<file path="config.mk">
export PLATFORM = ihp-sg13g2
export DESIGN_NAME = rr_onehot_encoder
export DESIGN_NICKNAME = d
export VERILOG_FILES = /design/src/rtl/rr_onehot_encoder.sv
export SDC_FILE = /design/constraint.sdc
export NUM_CORES = 1
export LEC_CHECK = 0
export ABC_AREA = 1
export BUFFER_PORTS_ARGS = -buffer_cell sg13g2_buf_2
export CORE_ASPECT_RATIO = 0.7
export CORE_MARGIN = 35
export CORE_UTILIZATION = 40
export CTS_BUF_LIST = sg13g2_buf_8
export DETAILED_ROUTE_END_ITERATION = 7
export GPL_TIMING_DRIVEN = 0
export PLACE_DENSITY_LB_ADDON = 0.08
export SLEW_MARGIN = 20
export SYNTH_ARGS = -nofsm -noshare
export SYNTH_HDL_FRONTEND = slang
export SYNTH_SLANG_ARGS = --single-unit
</file>
<file path="constraint.sdc">
create_clock -name clk -period 5.9 [get_ports clk]
set_clock_uncertainty 0.05 [all_clocks]
set_input_delay 0.295 -clock clk [delete_from_list [all_inputs] [get_ports clk]]
set_output_delay 0.295 -clock clk [all_outputs]
set_load 0.01 [all_outputs]
</file>
<file path="src/rtl/rr_onehot_encoder.sv">
// rr_onehot_encoder: round-robin 32-to-5 encoder with one-hot echo and valid/ready handoff
module rr_onehot_encoder #(
    parameter int N    = 32,
    parameter int IDXW = 5
) (
    input  logic            clk,
    input  logic            reset,
    input  logic            enable,
    input  logic [N-1:0]    req,
    input  logic            ready,
    output logic            valid,
    output logic [IDXW-1:0] index,
    output logic [N-1:0]    onehot,
    output logic            multi
);
    typedef enum logic {IDLE, GRANT} state_t;
    state_t          state, state_n;
    logic [IDXW-1:0] ptr, ptr_n, index_n, off, pick;
    logic [N-1:0]    rot, onehot_n;
    logic            valid_n, multi_n;
    // Rotate so ptr lands at bit 0; the lowest set bit of rot is the winner's distance from ptr.
    always_comb begin
        rot = N'({req, req} >> ptr);
        off = '0;
        for (int i = N - 1; i >= 0; i--)
            if (rot[i]) off = IDXW'(i);
        pick = ptr + off;
    end
    always_comb begin
        state_n  = state;
        ptr_n    = ptr;
        valid_n  = valid;
        index_n  = index;
        onehot_n = onehot;
        multi_n  = multi;
        if (state == IDLE) begin
            if (enable && req != '0) begin
                state_n  = GRANT;
                valid_n  = 1'b1;
                index_n  = pick;
                onehot_n = N'(1) << pick;
                multi_n  = (req & (req - N'(1))) != '0;
            end
        end else if (ready) begin
            state_n  = IDLE;
            valid_n  = 1'b0;
            onehot_n = '0;
            ptr_n    = index + 1'b1;
        end
    end
    always_ff @(posedge clk) begin
        if (reset) begin
            state  <= IDLE;
            ptr    <= '0;
            valid  <= 1'b0;
            index  <= '0;
            onehot <= '0;
            multi  <= 1'b0;
        end else begin
            state  <= state_n;
            ptr    <= ptr_n;
            valid  <= valid_n;
            index  <= index_n;
            onehot <= onehot_n;
            multi  <= multi_n;
        end
    end
endmodule
</file>
==> results of run 1 <==
final cells by class:
cell class              count  area (um2)  share of cell area, %
tie cells                  45       326.6                  2.840
inverters                  53       362.9                  3.156
multi-input cells         713        6574                  57.17
flip-flops and latches     45        2205                  19.17
clock inverters             3       16.33                 0.1420
repair buffers            115       968.9                  8.427
clock buffers               9       212.3                  1.846
plain buffers              49       832.8                  7.243
metrics by stage:
stage	area, um2	setup WS [ps]	hold slack [ps]
floorplan	10300	2981	249.2
global placement	10970	2351	238.9
detailed placement	11270	1880	244.3
CTS	11500	1855	239.8
global route	11500	1504	246.7
finish	11500	1859	253.0
flip-flops by register name, summed over array words and instances, names as in the netlist:
register,flops
onehot,32
index,5
ptr,5
multi,1
state,1
valid,1
cell usage in the layout (no fill, tap or decap), types with 32 or more instances in the layout:
cell and n:
buf_1 46, nor2b_1 32, nand3_1 135, nor2_1 47, dfrbpq_1 45, inv_1 42
nor2b_2 41, o21ai_1 42, a21oi_1 39, buf_2 90, tiehi 45, nand2_1 212
nand2_2 58
power groups by stage:
stage | sequential, mW | clock, mW | combinational [mW]
after global routing | 0.425 | 0.216 | 0.341
final | 0.425 | 0.197 | 0.313
after detailed placement | 0.429 | 0 | 0.306
after CTS | 0.425 | 0.203 | 0.308
after global placement | 0.429 | 0 | 0.301
after floorplan | 0.430 | 0 | 0.222
critical path: cells and delay by family, from the launching register on:
kind	cells	cell delay, ps
flops	1	220
simple gates	44	2750
compound gates	1	80
buf+inv	7	840
worst max-delay path by stage:
stage                              from                 endpoint  slack, ps  cells after the start
floorplan           ptr[0]$_SDFFE_PP0P_  onehot[10]$_SDFFE_PP0P_       2980                     52
global placement    ptr[0]$_SDFFE_PP0P_  onehot[24]$_SDFFE_PP0P_       2350                     50
detailed placement  ptr[0]$_SDFFE_PP0P_  onehot[23]$_SDFFE_PP0P_       1880                     52
CTS                 ptr[0]$_SDFFE_PP0P_  onehot[23]$_SDFFE_PP0P_       1860                     52
global route        ptr[0]$_SDFFE_PP0P_  onehot[23]$_SDFFE_PP0P_       1500                     52
finish              ptr[0]$_SDFFE_PP0P_  onehot[23]$_SDFFE_PP0P_       1860                     52
synthesized netlist by cell type, types with 4 or more instances:
cell / number / area, um2
mux2_1: 11 / 199.6
inv_1: 39 / 212.3
buf_2: 16 / 145.2
buf_1: 5 / 36.29
nand2_1: 212 / 1539
nor2_1: 47 / 341.1
nor2b_2: 41 / 520.7
a21oi_2: 20 / 290.3
and3_1: 10 / 127.0
buf_8: 10 / 235.9
o21ai_1: 42 / 381.0
nand2b_1: 7 / 63.50
nor2b_1: 32 / 290.3
nand4_1: 4 / 43.55
inv_2: 9 / 65.32
a21oi_1: 39 / 353.8
nand2_2: 58 / 631.4
buf_4: 11 / 159.7
nor3_1: 6 / 54.43
nand3_1: 135 / 1225
a21o_1: 4 / 50.80
buf_16: 5 / 226.8
nor2_2: 6 / 65.32
and2_1: 27 / 244.9
dfrbpq_1: 45 / 2204
logic make-up after synthesis:
logic type                Yosys count
and+or+nand+nor                   590
AOI/OAI and AO/OA                 109
buffers and inverters             102
DFF                                45
muxes                              11
xor gates and xnor gates            3
other                               1
routing by layer:
layer,track usage (%),vias up
Metal4,0.04022,17
Metal3,15.68,108
Metal2,12.16,2646
Metal5,0.3249,-
Metal1,-,3126
==> summary.txt, run 1 <==
Route
  • Drt drc: 0
  • Final antenna-violating net count: 0
  • Vias: 5897
  • Routed WL: around 29 mm
  • Top sig layer: Metal5
  • Post-DR vias/cell: 5.714
  • Metal4 WL: 405 um
  • DRT iter0 DRCs: 205
  • Metal2 WL: around 11 mm
  • Detailed-route wire length per cell: 27.88 um
  • DR pass1 iterations: 4
  • Routed wl Metal3: 16.51 mm

Final layout
  • Area Growth Syn to Fin: 15.20%
  • Share of layout cells above drive strength 1: 25.78%
  • Final Util: 47.43%
  • Diodes inserted: 0
  • Fillers: 1589
  • Post-Layout Cell Count: approximately 1000
  • Post-layout net count: 1067

Setup path
  • CP max stage delay: between 200 and 250 ps
  • CP max-delay cell: nand3_1
  • Crit path launch type: flop
  • FF-to-FF End: onehot[23]$_SDFFE_PP0P_
  • Worst-path fanout max: 8
  • CP arrival: 4040 ps
  • R2r setup slk: 1860 ps
  • CP dominant cell by count: nand2_2
  • Worst R2R Path Depth: 52
  • CP Capture Type: flop
  • Crit Path Class: reg -> reg
  • CP Data Required Time: 5900 ps
  • Worst r2r src: ptr[0]$_SDFFE_PP0P_

Clock network
  • Worst skew pair latency: between 150 and 200 ps
  • CTS hold repair buffers: 0
  • Clk sinks: 45
  • Post CTS Setup Buffer Count: 0
  • Clk pin slew, worst setup/hold paths: 30 ps
  • H-tree levels: 3
  • Cts bufs inserted: 9
  • Post_cts resized: 0
  • CTS tree: built
  • Longest Clk Path Bufs: 2
  • Clock root buffer: buf_8

Die
  • Tap cells: 0
  • Die width: 258.8 um
  • Die Height: ~200 um
  • # IOs: 75
  • Die ar.: ~0.052 mm2
  • Rows: 34
  • Core area: between 0.02 and 0.025 mm2
  • Initial Util: between 40% and 50%

Yosys
  • FF+latch count, synth: 45
  • Sequential area share after synthesis: between 20% and 30%
  • Compound-Gate Fraction of Synth Area: between 10% and 20%
  • Largest family of logic cells by synthesized area: simple AND/OR/NAND/NOR gates
  • XOR/XNOR share of the synthesized area: 0.4363%
  • Mux contribution to synthesized area: between 1.5 and 2%
  • Syn Inst Count: 861
  • Yosys Warn Count: 1
  • Distinct cells, synth: 39
  • Mapped cell area: 0.009981 mm2
  • Synth Flop Type: dfrbpq_1
  • Syn avg cell area: 11.59 um2
  • Simple-gate share of the synthesized area: a little over half

Timing
  • Rel. slew slack: 87.72%
  • Period utilization: 68.50%
  • Max-slew violation count: 0
  • Sum Neg Setup Slack: 0 ps
  • Final setup fails: 0
  • Max-fanout violation count: 0
  • RSZ-0062 raised after global routing: no
  • Least-Margin Pin Slew: 308.0 ps
  • Final number of hold-violating endpoints: 0
  • Min cycle time layout: 4041 ps
  • Highest clock rate: 247.5 MHz

Global route
  • Initial antenna violation count: 0
  • First-pass GRT wire length: 42.62 mm
  • Final global-route overflow total: 0
  • Largest net degree at the start of global routing: 9
  • Total GRT Usage: about 7.2%
  • Number of global-route vias before repair: 6458

Power and ir drop
  • Pwr dens: 81.33 mW/mm2
  • Worst IR Drop VDD: roughly 1.1 mV
  • Switching power: 0.2702 mW
  • Seq pwr share: 45.5%
  • Total Power: 0.9352 mW
  • Int Pwr: 0.6641 mW
  • Comb pwr share: approximately 34%
  • Leak: 840.3 nW
  • Switch share: between 20% and 30%
  • Clock Power Share: 21.1%

Worst hold path
  • Sink of the worst hold path: valid$_SDFFE_PP0P_
  • Worst Hold Class: reg -> reg
  • HP Start: valid$_SDFFE_PP0P_
  • Hold-critical path depth: 2

Placed design
  • DP HPWL: 25.38 mm
  • Dpl cells: just over 1000
  • Final Wtd Congestion: roughly 0.54
  • IO buf count: 74

Flow run
  • Max-cap violation count: 0

Run status
  • Status: finished clean
Note: power is estimated with default switching activity, not from simulation.
==> inputs of run 2 (changes only) <==
--- a/config.mk
+++ b/config.mk
@@ -5,7 +5,7 @@
 export SDC_FILE = /design/constraint.sdc
 export NUM_CORES = 1
 export LEC_CHECK = 0
-export ABC_AREA = 1
+export ABC_AREA = 0
 export BUFFER_PORTS_ARGS = -buffer_cell sg13g2_buf_2
 export CORE_ASPECT_RATIO = 0.7
 export CORE_MARGIN = 35
==> constraint.sdc (replaced) <==
create_clock -name clk -period 4 [get_ports clk]
set_clock_uncertainty 0.05 [all_clocks]
set_input_delay 0.2 -clock clk [delete_from_list [all_inputs] [get_ports clk]]
set_output_delay 0.2 -clock clk [all_outputs]
set_load 0.01 [all_outputs]
==> run 2 against run 1 <==
Final cell count down 13%. Non-clock buffer count grew 39. Highest routed layer unchanged. Via count rose by 8.4%. Core utilization down 0.59 points. Sequential power up 47%. Clock power rose by 47%.
==> summary.txt, run 2 <==
Power and ir drop
  • Pwr dens: 100.4 mW/mm2 (+23%)
  • Worst IR Drop VDD: 4.182 mV (+270%)
  • Leak: 982.1 nW (+17%)

Clock network
  • H-tree levels: 3 (unchanged)
  • Clk pin slew, worst setup/hold paths: 30 ps (about the same)
  • Longest Clk Path Bufs: 2 (unchanged)
  • Clock root buffer: buf_8
  • Worst skew pair latency: 170 ps (about the same)
  • Cts bufs inserted: 9 (unchanged)
  • CTS tree: built
  • Clk sinks: 45 (unchanged)
  • Post CTS Setup Buffer Count: 0 (unchanged)

Global route
  • Final global-route overflow total: 0 (unchanged)
  • Number of global-route vias before repair: 6473 (+0.23%)
  • Largest net degree at the start of global routing: 9 (unchanged)
  • Total GRT Usage: 7.564% (+0.40 points)
  • Initial antenna violation count: 0 (unchanged)
  • First-pass GRT wire length: 49.58 mm (+16%)

Route
  • Post-DR vias/cell: 7.098 (+24%)
  • DR pass1 iterations: 5 (+1)
  • Drt drc: 0 (unchanged)
  • DRT iter0 DRCs: 375 (+83%)
  • Final antenna-violating net count: 0 (unchanged)
  • Routed WL: 34.19 mm (+19%)
  • Vias: 6395 (+8.4%)
  • Detailed-route wire length per cell: 37.95 um (+36%)

Yosys
  • Synth top cells by count: nand2_1, mux4_1, mux2_1
  • Syn avg cell area: 15.54 um2 (+34%)
  • Sequential area share after synthesis: 19.32% (-2.8 points)
  • FF+latch count, synth: 45 (unchanged)
  • Synth area leader: mux4_1
  • Yosys Warn Count: 1 (unchanged)
  • Syn Inst Count: 734 (-15%)
  • Distinct cells, synth: 39 (unchanged)
  • Most frequent cell after synthesis: nand2_1
  • Synth area leaders: mux4_1, dfrbpq_1, mux2_1, nand2_1, o21ai_1
  • Post-synth top area share: 24.38% (+2.3 points)
  • Synth Flop Type: dfrbpq_1
  • Mapped cell area: 0.01141 mm2 (+14%)

Die
  • Die width: 271.9 um (+5.0%)
  • Die Height: 211.3 um (+4.5%)
  • Die ar.: 0.05744 mm2 (+9.8%)
  • Rows: 36 (+5.9%)
  • # IOs: 75 (unchanged)
  • Tap cells: 0 (unchanged)
  • Initial Util: 41.59% (+0.42 points)
  • Core area: 0.02743 mm2 (+13%)

Timing
  • Least-Margin Pin Slew: 382.1 ps (+74.08 ps)
  • Highest clock rate: 264.6 MHz (+6.9%)
  • Min cycle time layout: 3779 ps (-262.4 ps)
  • Period utilization: 94.47% (+26 points)
  • Final setup fails: 0 (unchanged)
  • Max-fanout violation count: 0 (unchanged)
  • Hold slack final: 203.1 ps (-49.86 ps)
  • Sum Neg Setup Slack: 0 ps (unchanged)
  • Final number of hold-violating endpoints: 0 (unchanged)
  • Max-slew violation count: 0 (unchanged)
  • RSZ-0062 raised after global routing: no
  • Rel. slew slack: 84.76% (-3.0 points)

Setup path
  • CP Cell Sequence: buf_8 > buf_16 > buf_2 > buf_16 > buf_2 > mux4_1 > mux2_2 > mux2_1 > a221oi_1 > o21ai_1 > a21oi_2 > nand2_2 > a221oi_1 > buf_2 > o21ai_1 > and3_1 > or4_1 > nand4_1 > buf_4 > buf_8 > buf_1 > o21ai_1
  • R2r setup slk: 220 ps (-1640 ps)
  • CP max-delay cell: mux4_1
  • Crit Path Class: reg -> reg
  • CP Capture Type: flop
  • CP max stage delay: 350 ps (+110 ps)
  • Crit path launch type: flop
  • Critical Path Start: ptr[1]$_SDFFE_PP0P_
  • Setup crit end: onehot[30]$_SDFFE_PP0P_
  • Worst-path fanout max: 8 (unchanged)
  • CP Data Required Time: 3990 ps (-1910 ps)
  • Worst r2r src: ptr[1]$_SDFFE_PP0P_
  • Worst R2R Path Depth: 22 (-58%)
  • CP arrival: 3770 ps (-270 ps)
  • FF-to-FF End: onehot[30]$_SDFFE_PP0P_

Final layout
  • Max reg flops: 32 (unchanged)
  • Post-layout net count: 936 (-12%)
  • Biggest register: onehot
  • Area Growth Syn to Fin: 12.61%
  • Largest regs: onehot (32), index (5), ptr (5)
  • Most common cell after layout, fill and taps aside: buf_1
  • Diodes inserted: 0 (unchanged)
  • Most frequent cells in the layout: buf_1, nand2_1, buf_2
  • Share of layout cells above drive strength 1: 12.65% (-13 points)

Flow run
  • Max-cap violation count: 0 (unchanged)

Placed design
  • IO buf count: 44 (-41%)
  • DP HPWL: 29.37 mm (+16%)
  • Final Wtd Congestion: 0.5495 (+2.3%)

Worst hold path
  • Worst Hold Class: in -> reg
  • Hold-critical path depth: 3 (+1)

Run status
  • Status: finished clean
[run 2: layer usage]
layer	share of wire (%)	global-route usage, %	wire (um)
Metal5	0.16	0	54
Metal4	3.1	0.04412	1069
Metal3	54	15.21	18530
Metal2	43	14.89	14540
[run 2: layout make-up]
class                      count  area, um2
buffer                        92      967.1
clock buffer                   9      212.3
clock inverter                 3      16.33
fill                        1621      14590
inverter                      19      107.1
multi-input combinational    577       8123
sequential                    45       2205
tie                           45      326.6
timing repair buffer         111      890.9
[run 2: where the power goes]
part,internal [mW],switching [mW],total [mW]
clock network,0.168,0.120,0.289
registers,0.622,0.00427,0.626
logic,0.159,0.215,0.375
[run 2: timing repair]
item                                    4_1_cts  5_1_grt
endpoints found under the setup margin       16       24
resized for setup                             1        2
hold buffers                                  0        0
[run 2: kinds of logic after synthesis]
| group | Yosys count | share of synthesized area, % |
|---|---|---|
| AO/OA/AOI/OAI | 142 | 12.54 |
| XOR/XNOR | 10 | 1.272 |
| buffers and inverters | 111 | 9.416 |
| flip-flops | 45 | 19.32 |
| multiplexers | 137 | 34.58 |
| other | 1 | 0.06362 |
| AND/OR/NAND/NOR | 288 | 22.81 |
[run 2: how the worst min path moves through the flow]
stage,slack (ps),end,from
6_report,200,state$_SDFF_PP0_,ready
5_1_grt,190,state$_SDFF_PP0_,ready
4_1_cts,190,state$_SDFF_PP0_,ready
3_5_place_dp,230,onehot[11]$_SDFFE_PP0P_,onehot[11]$_SDFFE_PP0P_
3_3_place_gp,220,onehot[0]$_SDFFE_PP0P_,onehot[0]$_SDFFE_PP0P_
2_1_floorplan,240,onehot[0]$_SDFFE_PP0P_,onehot[0]$_SDFFE_PP0P_
[run 2: critical path: cells and delay by family (launching register included)]
| kind | cells | cell delay (ps) |
|---|---|---|
| buffers and inverters | 9 | 1310 |
| AO/OA/AOI/OAI | 6 | 910 |
| multiplexers | 3 | 700 |
| AND/OR/NAND/NOR | 4 | 490 |
| flip-flops | 1 | 190 |
[run 2: per-stage QoR]
step / setup slack (ps) / area, um2 / instances / power (mW) / utilization, %
final: 221.2 / 12850 / 901 / 1.289 / 46.83
after global routing: 26.65 / 12850 / 901 / 1.339 / 46.83
after CTS: 136.5 / 12840 / 901 / 1.288 / 46.82
after detailed placement: -34.75 / 12610 / 889 / 0.9964 / 45.98
after global placement: 1016 / 12130 / 822 / 0.9755 / 44.21
after floorplan: 1410 / 11730 / 778 / 0.8899 / -
==> inputs of run 3 (changes only) <==
==> constraint.sdc (replaced) <==
create_clock -name clk -period 3.9 [get_ports clk]
set_clock_uncertainty 0.05 [all_clocks]
set_input_delay 0.195 -clock clk [delete_from_list [all_inputs] [get_ports clk]]
set_output_delay 0.195 -clock clk [all_outputs]
set_load 0.01 [all_outputs]
==> run 3 against run 2 <==
Sequential power rose by 3%. Global-route usage did not move. Largest cell class unchanged. First-iteration DRC count fell by 7.5%. Final area rose by 0.24%. Combinational power rose by 3%. Highest routed layer unchanged. Critical path type unchanged.
==> summary.txt, run 3 (synthesized netlist as in run 2, its figures left out) <==
Placed design
  • IO buf count: 44 (unchanged)
  • Dpl cells: 889 (unchanged)
  • Final Wtd Congestion: 0.5495 (unchanged)
  • DP HPWL: 29.37 mm (unchanged)
  • Pre-CTS WS: -134.8 ps (-100.0 ps)

Clock network
  • CTS tree: built
  • Longest Clk Path Bufs: 2 (unchanged)
  • Clk sinks: 45 (unchanged)
  • H-tree levels: 3 (unchanged)
  • Clk pin slew, worst setup/hold paths: 30 ps (about the same)
  • Clock root buffer: buf_8
  • Worst skew pair latency: 180 ps (about the same)
  • Cts bufs inserted: 9 (unchanged)

Setup path
  • Worst path depth: 22 (unchanged)
  • Worst path buffer plus inverter count: 9 (unchanged)
  • CP arrival: 3600 ps (-170 ps)
  • CP Cell Sequence: buf_8 > buf_16 > buf_4 > buf_16 > buf_2 > mux4_1 > nand2_1 > nand2_1 > mux4_1 > nor4_1 > o21ai_1 > nand3b_1 > a221oi_1 > buf_2 > o21ai_1 > and3_1 > or4_1 > nand4_1 > buf_4 > buf_8 > buf_1 > o21ai_1
  • Crit path launch type: flop
  • CP Capture Type: flop
  • Crit Path Class: reg -> reg
  • Worst R2R Path Depth: 22 (unchanged)
  • Top Family by Delay on Critical Path: buffers and inverters
  • CP dominant cell by count: o21ai_1
  • Worst-path fanout max: 8 (unchanged)
  • CP max-delay cell: mux4_1
  • CP max stage delay: 370 ps (+20 ps)
  • CP Data Required Time: 3890 ps (-100 ps)

Route
  • DR pass1 iterations: 5 (unchanged)
  • Drt drc: 0 (unchanged)
  • Final antenna-violating net count: 0 (unchanged)
  • Post-DR vias/cell: 7.102 (about the same)
  • Detailed-route wire length per cell: 37.93 um (about the same)
  • Vias: 6413 (+0.28%)
  • Routed WL: 34.25 mm (+0.15%)
  • DRT iter0 DRCs: 347 (-7.5%)

Power and ir drop
  • Int Pwr: 0.9737 mW (+2.7%)
  • Switch share: 26.42% (+0.063 points)
  • Worst IR Drop VDD: 4.293 mV (+2.7%)
  • Leak: 980.1 nW (-0.20%)
  • Comb pwr share: 29.2% (about the same)
  • Clock Power Share: 22.3% (about the same)
  • Total Power: 1.325 mW (+2.7%)
  • Seq pwr share: 48.5% (about the same)
  • Switching power: 0.3501 mW (+3.0%)
  • Pwr dens: 102.9 mW/mm2 (+2.5%)

Timing
  • Min cycle time layout: 3616 ps (-163.3 ps)
  • Setup ws final: 284.5 ps (+63.33 ps)
  • Period utilization: 92.71% (-1.8 points)
  • Highest clock rate: 276.6 MHz (+4.5%)
  • Max-fanout violation count: 0 (unchanged)
  • Final setup fails: 0 (unchanged)
  • Least-Margin Pin Slew: 384.1 ps (+1.999 ps)
  • Sum Neg Setup Slack: 0 ps (unchanged)
  • Final number of hold-violating endpoints: 0 (unchanged)
  • Max-slew violation count: 0 (unchanged)
  • Rel. slew slack: 84.68% (about the same)
  • RSZ-0062 raised after global routing: no

Final layout
  • Max reg flops: 32 (unchanged)
  • Largest regs: onehot (32), index (5), ptr (5)
  • Share of layout cells above drive strength 1: 13.07% (+0.41 points)
  • Biggest register: onehot
  • Area Growth Syn to Fin: 12.88%
  • Diodes inserted: 0 (unchanged)
  • Final Util: 46.94% (+0.11 points)
  • Most common cell after layout, fill and taps aside: buf_1
  • Post-layout net count: 938 (+0.21%)
  • Post-Layout Cell Count: 903 (+0.22%)
  • Most frequent cells in the layout: buf_1, nand2_1, buf_2

Global route
  • Number of global-route vias before repair: 6473 (unchanged)
  • Largest net degree at the start of global routing: 9 (unchanged)
  • Total GRT Usage: 7.564% (unchanged)
  • Final global-route overflow total: 0 (unchanged)
  • Initial antenna violation count: 0 (unchanged)
  • First-pass GRT wire length: 49.58 mm (unchanged)

Flow run
  • Max-cap violation count: 0 (unchanged)

Die
  • # IOs: 75 (unchanged)
  • Initial Util: 41.59% (unchanged)
  • Die Height: 211.3 um (unchanged)
  • Tap cells: 0 (unchanged)
  • Die width: 271.9 um (unchanged)
  • Core area: 0.02743 mm2 (unchanged)
  • Die ar.: 0.05744 mm2 (unchanged)
  • Rows: 36 (unchanged)

Run status
  • Status: finished clean

Worst hold path
  • Hold-critical path depth: 3 (unchanged)
  • Worst Hold Class: in -> reg
[run 3: cell count changes in the layout (fill, tap and decap cells not counted)]
| cell | change |
|---|---|
| inv_4 | +1 |
| inv_2 | -1 |
| buf_1 | -2 |
| buf_2 | +3 |
| buf_4 | +1 |
[run 3: worst paths after layout]
check                          start                       to  slack (ps)
min reg2reg  onehot[13]$_SDFFE_PP0P_  onehot[13]$_SDFFE_PP0P_         230
max reg2reg      ptr[1]$_SDFFE_PP0P_  onehot[30]$_SDFFE_PP0P_         280
max              ptr[1]$_SDFFE_PP0P_  onehot[30]$_SDFFE_PP0P_         280
min                            ready         state$_SDFF_PP0_         200
[run 3: power by group through the flow]
stage / Combinational, mW / Clock [mW] / Sequential [mW]
final: 0.387 / 0.296 / 0.642
after global routing: 0.410 / 0.323 / 0.642
after CTS: 0.375 / 0.304 / 0.642
after detailed placement: 0.374 / 0 / 0.648
after global placement: 0.353 / 0 / 0.648
after floorplan: 0.264 / 0 / 0.649
[run 3: metrics by stage]
stage | area [um2] | hold WS [ps]
after detailed placement | 12610 | 227.3
after global placement | 12130 | 223.8
after CTS | 12840 | 181.7
final | 12880 | 198.4
after floorplan | 11730 | 237.7
after global routing | 12880 | 181.1
[run 3: tightest hold or removal path, delay by kind of cell]
kind                   cells  cell delay [ps]
AO/OA/AOI/OAI              1               60
AND/OR/NAND/NOR            1               70
buffers and inverters      1               60
[run 3: final cells by class]
| class | count | area (um2) |
|---|---|---|
| multi-input combinational | 577 | 8123 |
| clock inverter | 3 | 16.33 |
| buffer | 92 | 967.1 |
| fill | 1622 | 14560 |
| timing repair buffer | 113 | 918.1 |
| tie | 45 | 326.6 |
| inverter | 19 | 110.7 |
| sequential | 45 | 2205 |
| clock buffer | 9 | 212.3 |
[run 3: per-layer routing]
layer	GRT usage, %	routed length, um	share of wire (%)	vias to the layer above
Metal2	14.89	14470	42	3047
Metal1	-	-	-	3114
Metal3	15.21	18560	54	244
Metal4	0.04412	1187	3.5	8
Metal5	0	26	0.076	-
[run 3: timing repair]
action                     CTS  global route
setup buffers                0             2
pin swaps                    0             1
hold buffers                 0             0
resized for setup            1             8
setup endpoints to repair   18            33
